`src/rtl/press_sequence_decoder.sv`:
```
// press_sequence_decoder
// Counts single-cycle button presses into a sequence. A sequence closes
// after WINDOW_COUNT quiet cycles, or at once when MAX_PRESSES is reached.
// The press count is then offered on a valid/ready interface.
// Optional feature: define PRESS_DECODER_OVERRUN_EN to add a sticky
// `overrun` flag. It records presses that were dropped while a command
// was waiting to be accepted.
module press_sequence_decoder #(
  parameter int unsigned WINDOW_COUNT  = 1_000_000,
  parameter int unsigned MAX_PRESSES   = 3,
  parameter bit          IN_ACTIVE_LOW = 1'b0,
  localparam int unsigned CNT_W        = $clog2(MAX_PRESSES + 1)
) (
  input  logic             sys_clk,
  input  logic             rst_n,
  input  logic             in_pulse,
  output logic             cmd_valid,
  input  logic             cmd_ready,
  output logic [CNT_W-1:0] cmd_count
`ifdef PRESS_DECODER_OVERRUN_EN
  ,
  output logic             overrun
`endif
);

  localparam int unsigned TMR_W = $clog2(WINDOW_COUNT);

  localparam logic [1:0] IDLE   = 2'd0;
  localparam logic [1:0] GATHER = 2'd1;
  localparam logic [1:0] HOLD   = 2'd2;

  localparam logic [TMR_W-1:0] TMR_LAST = TMR_W'(WINDOW_COUNT - 1);
  localparam logic [CNT_W-1:0] CNT_MAX  = CNT_W'(MAX_PRESSES);
  localparam logic [CNT_W-1:0] CNT_PEN  = CNT_W'(MAX_PRESSES - 1);
  localparam logic [CNT_W-1:0] CNT_ONE  = CNT_W'(1);

  logic [1:0]       state;
  logic [CNT_W-1:0] press_cnt;
  logic [TMR_W-1:0] gap_tmr;
  logic             press;

  // Normalise the input polarity so that 1 always means "press".
  always_comb begin
    press = in_pulse ^ IN_ACTIVE_LOW;
  end

  // Sequence FSM: gather presses, close the window, hold the command until it is accepted.
  always_ff @(posedge sys_clk or negedge rst_n) begin
    if (!rst_n) begin
      state     <= IDLE;
      press_cnt <= '0;
      gap_tmr   <= '0;
      cmd_valid <= 1'b0;
      cmd_count <= '0;
`ifdef PRESS_DECODER_OVERRUN_EN
      overrun   <= 1'b0;
`endif
    end else begin
      case (state)
        IDLE: begin
          if (press) begin
            state     <= GATHER;
            press_cnt <= CNT_ONE;
            gap_tmr   <= '0;
          end
        end
        GATHER: begin
          // A press wins over an expiring window, so the sequence is extended.
          if (press) begin
            gap_tmr <= '0;
            if (press_cnt == CNT_PEN) begin
              state     <= HOLD;
              press_cnt <= CNT_MAX;
              cmd_count <= CNT_MAX;
              cmd_valid <= 1'b1;
            end else begin
              press_cnt <= press_cnt + CNT_ONE;
            end
          end else if (gap_tmr == TMR_LAST) begin
            state     <= HOLD;
            cmd_count <= press_cnt;
            cmd_valid <= 1'b1;
          end else begin
            gap_tmr <= gap_tmr + TMR_W'(1);
          end
        end
        HOLD: begin
          if (cmd_ready) begin
            cmd_valid <= 1'b0;
            if (press) begin
              state     <= GATHER;
              press_cnt <= CNT_ONE;
              gap_tmr   <= '0;
            end else begin
              state <= IDLE;
            end
          end
`ifdef PRESS_DECODER_OVERRUN_EN
          else if (press) begin
            overrun <= 1'b1;
          end
`endif
        end
        default: begin
          state     <= IDLE;
          cmd_valid <= 1'b0;
        end
      endcase
    end
  end

endmodule

```
`config.mk`:
```
export PLATFORM = ihp-sg13g2
export DESIGN_NAME = press_sequence_decoder
export DESIGN_NICKNAME = d
export VERILOG_FILES = /design/src/rtl/press_sequence_decoder.sv
export SDC_FILE = /design/constraint.sdc
export NUM_CORES = 1
export LEC_CHECK = 0
export BUFFER_PORTS_ARGS = -buffer_cell sg13g2_buf_2
export CAP_MARGIN = 20
export CORE_UTILIZATION = 35
export DETAILED_ROUTE_END_ITERATION = 12
export PLACE_DENSITY = 0.63
export SLEW_MARGIN = 10
export SYNTH_ARGS = -nofsm -noshare
export SYNTH_HDL_FRONTEND = slang
export SYNTH_SLANG_ARGS = --single-unit
```
`constraint.sdc`:
```
create_clock -name sys_clk -period 1.4 [get_ports sys_clk]
set_input_delay 0.14 -clock sys_clk [delete_from_list [all_inputs] [get_ports sys_clk]]
set_output_delay 0.14 -clock sys_clk [all_outputs]
set_load 0.02 [all_outputs]
```
== Word-level counts from Yosys, hierarchy flattened ==
Cells that the tools add are included.
Storage, ports and cells
  output and inout bits: 3
  input port bits: 4
  word-level logic and storage cells: 52
  bits in registers: 27
Operators by class
  $add $sub $neg: 2
  eq/ne operators: 11
  bitwise gates (word level): 1
  reductions and logical operators: 8
  multiplexer cells: 25
Operators with widths (number)
  20-bit two-way mux: 4
  20-bit case mux with 3 select lines: 1
  2-bit two-way mux: 12
  20-bit by 1-bit adder with 20-bit output, second input constant: 1
  20-bit equality test, second input constant: 1
  2-bit case mux with 3 select lines: 2
  3-bit != test, second input constant: 3
  3-bit AND reduction: 3
  4-bit AND reduction: 2
  2-bit != test, second input constant: 3
  1-bit two-way mux: 5
  2-bit equality test, second input constant: 2
  1-bit case mux with 3 select lines: 1
  3-bit nonzero test: 1
  2-bit by 1-bit adder with 2-bit output, second input constant: 1
  2-bit by 1-bit equality test with 1-bit output, second input constant: 1
  2-bit zero test: 1
  2-bit by 1-bit != test with 1-bit output, second input constant: 1
  2-bit nonzero test: 1
  1-bit inverter: 1

== Logic depth before layout (Yosys ltp) ==
Gate-level depths: netlist of the first run.
  depth after elaboration: 4
  depth in mapped cells: 7
  gate-level depth less buffers: 5

== Worst setup path after synthesis of the first run ==
OpenSTA, ideal clock, no wires.
  path type: register to register
  start point: reg gap_tmr[10]
  end point: reg gap_tmr[18]
  path slack: 0.243 ns
  path buffers: 0
  stages on the path, launching flop included: 6
  setup time: 0.119 ns
  clock period less this slack: 1.157 ns
  arrival time: 1.038 ns
  data required time: 1.281 ns
  cell sequence: dfrbpq_1 -> nand4_1 -> nor4_2 -> nand4_1 -> mux2_1 -> a21o_1
Between the ends
  longest elaborated chain between the ends: 4
  elaborated cells on any way between the ends: 7
  those cells by class: add/sub (1); eq/ne (2); mux (3); reduce/logical (1)
Ends and longest elaborated chain
  from (decl): line 39  | logic [TMR_W-1:0] gap_tmr;
  from (signal assigned): line 84  | gap_tmr <= gap_tmr + TMR_W'(1);
  20-bit by 1-bit adder with 20-bit output: line 84
  20-bit two-way mux: line 79  | end else if (gap_tmr == TMR_LAST) begin
  20-bit two-way mux: line 69  | if (press) begin
  20-bit case mux with 3 select lines: line 59  | case (state)
Parallel ways exist; a longest one is shown, timed or not. The select of a mux whose other input is x is not followed.
A chain may end at the register's enable or synchronous reset.

== Worst setup path after layout of the first run ==
Same ends and word-level chain as after synthesis.

==> flow_metrics.tcl, run 1 <==
set metrics [dict create \
    cts-root-buf "buf_4" \
    drcViolationCount 0 \
    final-hold-violation-count 0 \
    core_area_sq_um 7930 \
    fin_area_sq_um 3190 \
    syn_to_final_growth_pct 8.37 \
    cp_data_arrival_time_ps 1350 \
    powerDensity_nw_per_um2 628 \
    cts_inserted_buffers 5 \
    clkPwrFrac_pct 15.1 \
    p_leak_nw 307 \
    post_synth_num_cell_types 32 \
    wl_metal3_mm 2.18 \
    ys_seq_area_share_pct 44.9 \
    drt_pre_antenna_iters 4 \
    insertion_delay_ps 200 \
    power.total_w 0.00201 \
    hold_slack_ps 174 \
    die_h_um 127 \
    grt_start_max_net_pins 9 \
    dpl_cell_area_sq_um 3080 \
    die_w_um 127 \
    portBuffers 6 \
    drv_fanout 0 \
    crit_type "reg2reg" \
    finClkSkew_ps 5.50 \
    rows 23 \
    synth.cell_area_sq_um 2950 \
    wl_metal4_um 154 \
    slew_viol_final 0 \
    synthCells 186 \
    layout-drive-gt1-share_pct 10.3 \
    worst_slew_pin_slew_ps 354 \
    post-dp-hpwl_mm 3.75 \
    p_sw_w 0.000498 \
    grt_pass1_wl_mm 8.43 \
    p_int_w 0.00151 \
    clk_pin_slew_ps 50 \
    wl_per_cell_um 23.9 \
    fin_tns_setup_ps 0 \
    ant_nets 0 \
    relSlewSlack_pct 85.9 \
    switching_share_pct 24.8 \
    muxShareOfSynthArea_pct 5.54 \
    ios 7 \
    ys_ff_latch 27 \
    cts_sinks 27 \
    clock_path_buffers 2 \
    gp_congestion 0.466 \
    endpoint_kind "flop" \
    vias 1405 \
    drt_iter0_markers 93 \
    fin_nets 219 \
    yosys.area_share.simple_pct 31.3 \
    setup_viol 0 \
    crit_fanout 6 \
    seqPwrFrac_pct 64.4 \
    synth_xor_area_share_pct 1.97 \
    num_antenna_cells 0 \
    utilization_pct 40.3 \
    die_area_sq_um 16100 \
    antenna_found_initial 0 \
    num_tap_cells 0 \
    htree_levels 2 \
    combPwrFrac_pct 20.5 \
    min-delay-path-class "in2reg" \
    period_needed_ps 1260 \
    syn-mean-instance-area_sq_um 15.8 \
    synth_compound_area_share_pct 12.1 \
    max_freq_ghz 0.794 \
    cts_hold_buf 0 \
    via_per_inst 6.57 \
    wirelength_mm 5.12 \
    grt-ovfl-total 0 \
    outcome "finished clean" \
    cts_tree "done" \
    ir_drop_uv 8620 \
    synth_warnings 1 \
    drv_cap 0 \
    synth_comb_area_leader "simple AND/OR/NAND/NOR gates" \
    startpoint_type "flop" \
    start_util_pct 37.2 \
    rsz0062_at_grt "no" \
    first_global_vias 1408 \
    worstPathRequired_ps 1490 \
    metal2_length_mm 2.78 \
    finalCritPeriodShare_pct 90.0 \
    track_usage_pct 4.74 \
    syn-num-nets 190 \
]
flip-flops by register name, indices dropped and copies added (netlist names):
name and count:
gap_tmr 20, cmd_count 2, press_cnt 2, state 2, cmd_valid 1
power by group through the flow:
stage	registers [W]	clock network, W	logic (W)
global placement	0.00131	0	0.000392
detailed placement	0.00131	0	0.000400
floorplan	0.00131	0	0.000266
finish	0.00129	0.000302	0.000411
CTS	0.00129	0.000314	0.000404
global route	0.00130	0.000341	0.000468
final cells by class:
cell class | instances | area (sq um)
clock inverters | 1 | 5.44
flip-flops and latches | 27 | 1320
repair buffers | 28 | 252
multi-input cells | 146 | 1500
inverters | 7 | 38.1
clock buffers | 5 | 72.6
fillers | 509 | 4740
worst paths after layout:
path | cells after the start | slack [ps] | to | start
max in group asynchronous | 2 | 910 | gap_tmr[14] | rst_n
worst min register to register | 2 | 300 | cmd_count[1] | cmd_count[1]
min in group asynchronous | 1 | 190 | gap_tmr[19] | rst_n
worst max register to register | 5 | 140 | gap_tmr[18] | gap_tmr[10]
worst min-delay path | 3 | 170 | press_cnt[0] | in_pulse
worst max-delay path | 5 | 140 | gap_tmr[18] | gap_tmr[10]
kinds of logic after synthesis:
kind of cell    after synthesis
mux                           9
buf+inv                      13
flops                        27
compound gates               36
xor+xnor                      4
simple gates                 97
metal layers:
metal | vias to the layer above | global-route usage [%] | share of wire, %
Metal1 | 746 | - | -
Metal3 | 23 | 7.25 | 43
Metal4 | 0 | 0 | 3.0
Metal5 | - | 0 | 0
Metal2 | 636 | 12.3 | 54
stage by stage:
stage	worst slack [ps]	instances
finish	140	214
global route	17.0	214
CTS	55.7	209
detailed placement	66.2	203
global placement	93.3	203
floorplan	243	186
layout by cell type, fill, tap and decap left out:
cell / instances
buf_1: 17
a221oi_1: 1
xnor2_1: 3
and2_2: 1
nand2b_1: 6
and4_1: 4
nor3_1: 9
xor2_1: 1
nor4_2: 1
and2_1: 6
o21ai_1: 16
nand3b_1: 1
mux2_1: 9
nor2b_1: 6
a22oi_1: 1
nor2_2: 1
buf_8: 2
and3_1: 1
or3_1: 5
nor4_1: 3
and3_2: 2
inv_1: 8
a21oi_1: 12
nand2_2: 1
a21o_1: 6
nand2_1: 12
nand3_1: 12
nor2_1: 15
buf_2: 9
nand4_1: 9
buf_4: 5
dfrbpq_1: 27
or2_1: 2
critical path: stages, from the launching register on:
cell	delay, ps
dfrbpq_1	250
nand4_1	220
nor4_2	250
nand4_1	190
mux2_1	150
a21o_1	100
synth_stat cells:
| library cell | instances | share of area [%] |
|---|---|---|
| and3_1 | 1 | 0.43 |
| buf_1 | 2 | 0.49 |
| nor4_2 | 1 | 0.74 |
| a22oi_1 | 1 | 0.37 |
| and3_2 | 2 | 0.86 |
| nor3_1 | 9 | 2.8 |
| nand2_1 | 12 | 3.0 |
| a21o_1 | 6 | 2.6 |
| nand2b_1 | 6 | 1.8 |
| nor2_1 | 15 | 3.7 |
| nor2b_1 | 6 | 1.8 |
| and2_1 | 7 | 2.2 |
| or2_1 | 2 | 0.62 |
| or3_1 | 5 | 2.2 |
| nand3b_1 | 1 | 0.43 |
| nand2_2 | 1 | 0.37 |
| xor2_1 | 1 | 0.49 |
| nand3_1 | 12 | 3.7 |
| a221oi_1 | 1 | 0.49 |
| a21oi_1 | 12 | 3.7 |
| o21ai_1 | 16 | 4.9 |
| inv_1 | 7 | 1.3 |
| mux2_1 | 9 | 5.5 |
| buf_2 | 1 | 0.31 |
| nor2_2 | 1 | 0.37 |
| buf_4 | 1 | 0.49 |
| and4_1 | 4 | 2.0 |
| dfrbpq_1 | 27 | 45 |
| buf_8 | 2 | 1.6 |
| xnor2_1 | 3 | 1.5 |
| nand4_1 | 9 | 3.3 |
| nor4_1 | 3 | 1.1 |
repair_timing:
item | CTS | global route
hold endpoints to repair | 0 | 0
gates resized for setup | 0 | 2
setup endpoints to repair | 0 | 12
setup buffers | 0 | 5
Power figures use the tool's default switching activity.
==> inputs of run 2 (changes only) <==
--- a/config.mk
+++ b/config.mk
@@ -10,6 +10,7 @@
 export CORE_UTILIZATION = 35
 export DETAILED_ROUTE_END_ITERATION = 12
 export PLACE_DENSITY = 0.63
+export RECOVER_POWER = 50
 export SLEW_MARGIN = 10
 export SYNTH_ARGS = -nofsm -noshare
 export SYNTH_HDL_FRONTEND = slang
==> run 2 against run 1 <==
Net effect:
- sequential share of layout area barely moved
- sequential cell count stayed put
- clock-buffer cell count did not move
- via count decreased by 0.43%
- sequential power is essentially flat
- critical endpoint unchanged
==> flow_metrics.tcl, run 2 (synthesized netlist as in run 1, its figures left out) <==
set metrics [dict create \
    worstHoldStart "in_pulse" \
    drv_cap 0 \
    dp_slack_ps 66.2 \
    final-hold-violation-count 0 \
    num_tap_cells 0 \
    fin_tns_setup_ps 0 \
    min-delay-path-class "in2reg" \
    hold_slack_ps 174 \
    cts_sinks 27 \
    critPathMaxStageDelay_ps 250 \
    cts_inserted_buffers 5 \
    utilization_pct 40.2 \
    vias 1399 \
    wl_per_cell_um 23.9 \
    regArea_sq_um 1320 \
    drv_fanout 0 \
    crit_end "gap_tmr[18]" \
    gp_congestion 0.466 \
    die_w_um 127 \
    finClkSkew_ps 5.71 \
    start_util_pct 37.2 \
    powerDensity_nw_per_um2 629 \
    drt_iter0_markers 92 \
    power.total_w 0.00200 \
    startpoint_type "flop" \
    slew_viol_final 0 \
    final_common_cell "dfrbpq_1" \
    crit_start "gap_tmr[10]" \
    insertion_delay_ps 200 \
    wirelength_mm 5.12 \
    largest_reg_flops 20 \
    ios 7 \
    antenna_found_initial 0 \
    outcome "finished clean" \
    path_cells "nand4_1 -> nor4_2 -> nand4_1 -> mux2_1 -> a21o_1" \
    core_area_sq_um 7930 \
    layout-drive-gt1-share_pct 9.35 \
    portBuffers 6 \
    max_freq_ghz 0.793 \
    crit_fanout 6 \
    finalCritPeriodShare_pct 90.1 \
    critPathMostFrequentCell "nand4_1" \
    drcViolationCount 0 \
    layout_setup_ws_ps 139 \
    grt_pass1_wl_mm 8.43 \
    die_area_sq_um 16100 \
    cts_tree "done" \
    final_cell_mix "dfrbpq_1, buf_1, o21ai_1" \
    grt-ovfl-total 0 \
    ant_nets 0 \
    clk_pin_slew_ps 50 \
    rr_endpoint "gap_tmr[18]" \
    syn_to_final_growth_pct 8.25 \
    relSlewSlack_pct 85.6 \
    n_fill_cell 507 \
    largest_register "gap_tmr" \
    die_h_um 127 \
    rsz0062_at_grt "no" \
    cp_slowest_cell "dfrbpq_1" \
    cts_hold_buf 0 \
    track_usage_pct 4.74 \
    ir_drop_uv 8620 \
    via_per_inst 6.54 \
    p_leak_nw 308 \
    drt_pre_antenna_iters 4 \
    r2r_start "gap_tmr[10]" \
    worst_slew_pin_slew_ps 361 \
    rrSetupSlack_ps 140 \
    post-dp-hpwl_mm 3.75 \
    grt_start_max_net_pins 9 \
    fin_nets 219 \
    crit_type "reg2reg" \
    multi_input_area_sq_um 1500 \
    setup_viol 0 \
    worstPathRequired_ps 1490 \
    htree_levels 2 \
    cp_data_arrival_time_ps 1350 \
    clock_path_buffers 2 \
    period_needed_ps 1260 \
    num_antenna_cells 0 \
    cts-root-buf "buf_4" \
    endpoint_kind "flop" \
    first_global_vias 1408 \
    rows 23 \
    rr_worst_depth 5 \
]
run 2: changes by cell type in the layout (fill, tap and decap cells not counted):
| cell | previous run | this run |
|---|---|---|
| buf_2 | 9 | 7 |
| buf_1 | 17 | 19 |
run 2: worst min path at each step:
| stage | end | slack [ps] | cells past startpoint |
|---|---|---|---|
| after global routing | state[1] | 170 | 3 |
| final | press_cnt[0] | 170 | 3 |
| after CTS | press_cnt[0] | 170 | 3 |
| after detailed placement | cmd_count[1] | 290 | 2 |
| after floorplan | cmd_count[0] | 240 | 0 |
| after global placement | cmd_count[1] | 290 | 2 |
run 2: what timing repair did:
action	CTS	global route
setup endpoints to repair	0	12
setup buffers	0	5
endpoints found under the hold margin	0	0
resized for setup	0	2
run 2: worst max-delay path, delay by kind of cell (launching register included):
kind	cells	cell delay (ps)
AO/OA/AOI/OAI	1	100
flip-flops	1	250
multiplexers	1	150
AND/OR/NAND/NOR	3	660
run 2: area by class of cell:
cell class / count / share of cell area, %
Clock buffer: 5 / 2.28
Clock inverter: 1 / 0.171
Inverter: 7 / 1.19
Multi-Input combinational cell: 146 / 47.1
Sequential cell: 27 / 41.5
Timing Repair Buffer: 28 / 7.79
run 2: metal layers:
layer   GRT usage [%]  vias to the layer above  wire [um]
Metal5              0                        -          0
Metal4              0                        0        147
Metal3           7.25                       21       2170
Metal2           12.3                      631       2790
Metal1              -                      747          -
run 2: metrics by stage:
stage                     area [sq um]  std cells
after floorplan                   2950        186
after global placement            3080        203
after detailed placement          3080        203
after CTS                         3150        209
after global routing              3190        214
final                             3190        214
run 2: power by group:
group | internal (W) | switching [W] | total [W]
Clock | 0.000135 | 0.000169 | 0.000303
Sequential | 0.00121 | 0.0000882 | 0.00129
Combinational | 0.000165 | 0.000243 | 0.000408
Total | 0.00151 | 0.000500 | 0.00200
==> inputs of run 3 (changes only) <==
--- a/config.mk
+++ b/config.mk
@@ -9,7 +9,7 @@
 export CAP_MARGIN = 20
 export CORE_UTILIZATION = 35
 export DETAILED_ROUTE_END_ITERATION = 12
-export PLACE_DENSITY = 0.63
+export PLACE_DENSITY = 0.6
 export RECOVER_POWER = 50
 export SLEW_MARGIN = 10
 export SYNTH_ARGS = -nofsm -noshare
==> constraint.sdc (replaced) <==
create_clock -name sys_clk -period 1.2 [get_ports sys_clk]
set_input_delay 0.12 -clock sys_clk [delete_from_list [all_inputs] [get_ports sys_clk]]
set_output_delay 0.12 -clock sys_clk [all_outputs]
set_load 0.02 [all_outputs]
==> run 3 against run 2 <==
Net effect:
- maximum frequency up 8.7%
- critical path type unchanged
- clock-buffer cell count unchanged
- global-route usage about the same
- via count up 4.7%
- design area up 6.4%
- largest cell class unchanged
- first-iteration DRC count up 21%
- combinational power up 30%
- wire length up 3.4%
==> flow_metrics.tcl, run 3 (synthesized netlist as in run 1, its figures left out) <==
set metrics [dict create \
    outcome "finished clean" \
    fin_nets 241 \
    cp_data_arrival_time_ps 1240 \
    vias 1465 \
    regArea_sq_um 1340 \
    grt-ovfl-total 0 \
    relSlewSlack_pct 88.5 \
    p_sw_w 0.000581 \
    drcViolationCount 0 \
    drt_iter0_markers 111 \
    endpoint_kind "flop" \
    start_util_pct 37.2 \
    grt_start_max_net_pins 9 \
    ios 7 \
    die_h_um 127 \
    switching_share_pct 24.5 \
    worst_slew_pin_slew_ps 289 \
    num_tap_cells 0 \
    post-dp-hpwl_mm 4.02 \
    antenna_found_initial 0 \
    core_area_sq_um 7930 \
    crit_fanout 6 \
    largest_reg_flops 20 \
    die_w_um 127 \
    layout-drive-gt1-share_pct 15.7 \
    ant_nets 0 \
    max_freq_ghz 0.862 \
    final_common_cell "buf_1" \
    insertion_delay_ps 200 \
    final-hold-violation-count 0 \
    crit_type "reg2reg" \
    power.total_w 0.00238 \
    largest_register "gap_tmr" \
    wl_per_cell_um 22.4 \
    num_antenna_cells 0 \
    n_fill_cell 494 \
    htree_levels 2 \
    drt_pre_antenna_iters 4 \
    track_usage_pct 4.77 \
    die_area_sq_um 16100 \
    syn_to_final_growth_pct 15.2 \
    slew_viol_final 0 \
    p_int_w 0.00179 \
    final_cell_mix "buf_1, dfrbpq_1, o21ai_1" \
    fin_tns_setup_ps 0 \
    combPwrFrac_pct 22.4 \
    drv_cap 0 \
    clkPwrFrac_pct 14.5 \
    min-delay-path-class "in2reg" \
    grt_pass1_wl_mm 8.63 \
    portBuffers 6 \
    cts-root-buf "buf_4" \
    startpoint_type "flop" \
    seqPwrFrac_pct 63.1 \
    via_per_inst 6.21 \
    cts_inserted_buffers 5 \
    finClkSkew_ps 3.79 \
    clock_path_buffers 2 \
    worstPathRequired_ps 1280 \
    powerDensity_nw_per_um2 700 \
    setup_viol 0 \
    rsz0062_at_grt "yes" \
    cts_sinks 27 \
    wirelength_mm 5.29 \
    multi_input_area_sq_um 1540 \
    ir_drop_uv 5470 \
    p_leak_nw 297 \
    first_global_vias 1470 \
    period_needed_ps 1160 \
    rows 23 \
    drv_fanout 0 \
    gp_congestion 0.460 \
    cts_tree "done" \
    clk_pin_slew_ps 50 \
    finalCritPeriodShare_pct 96.6 \
]
run 3: layer usage:
metal	share of wire [%]	GRT usage [%]	vias up	wire length, um
Metal5	0.019	0	-	1
Metal4	2.3	0	2	120
Metal3	44	7.76	29	2330
Metal2	54	11.8	642	2840
Metal1	-	-	792	-
run 3: layout make-up:
cell class / instances / area share [%]
timing repair buffer: 50 / 11.8
multi-input combinational: 146 / 45.4
clock inverter: 1 / 0.160
clock buffer: 5 / 2.14
sequential: 27 / 39.4
inverter: 7 / 1.12
run 3: worst paths after layout:
kind,slack (ps),startpoint,depth (start not counted),to
max reg2reg,40,gap_tmr[3],6,gap_tmr[1]
min in group asynchronous,270,rst_n,1,gap_tmr[17]
max,40,gap_tmr[3],6,gap_tmr[1]
min,150,cmd_ready,3,state[1]
min reg2reg,320,cmd_count[0],2,cmd_count[0]
max in group asynchronous,630,rst_n,2,cmd_count[1]
run 3: worst max-delay path: stages, from the launching register on:
cell      delay [ps]
dfrbpq_2         200
and4_2           220
and2_2           150
and3_2           160
buf_4            110
nor3_1            60
mux2_1           150
run 3: per-stage QoR:
step,utilization [%],cells,setup WS [ps],hold WS [ps],instance area (sq um)
2_1_floorplan,-,186,43.4,217,2950
3_3_place_gp,40.5,225,14.9,301,3210
3_5_place_dp,40.5,225,-1.04,305,3210
4_1_cts,41.5,231,3.13,148,3290
5_1_grt,42.8,236,-38.9,148,3390
6_report,42.8,236,40.4,153,3390
run 3: power by group through the flow:
stage	Sequential (W)	Combinational, W	Clock (W)
3_3_place_gp	0.00150	0.000515	0
5_1_grt	0.00151	0.000601	0.000389
4_1_cts	0.00149	0.000521	0.000359
2_1_floorplan	0.00153	0.000311	0
6_report	0.00150	0.000532	0.000344
3_5_place_dp	0.00151	0.000518	0
run 3: repair_timing:
| item | 4_1_cts | 5_1_grt |
|---|---|---|
| setup endpoints to repair | 4 | 19 |
| setup buffers | 0 | 5 |
| pin swaps | 1 | 13 |
| hold buffers | 0 | 0 |
| gates resized for setup | 1 | 17 |
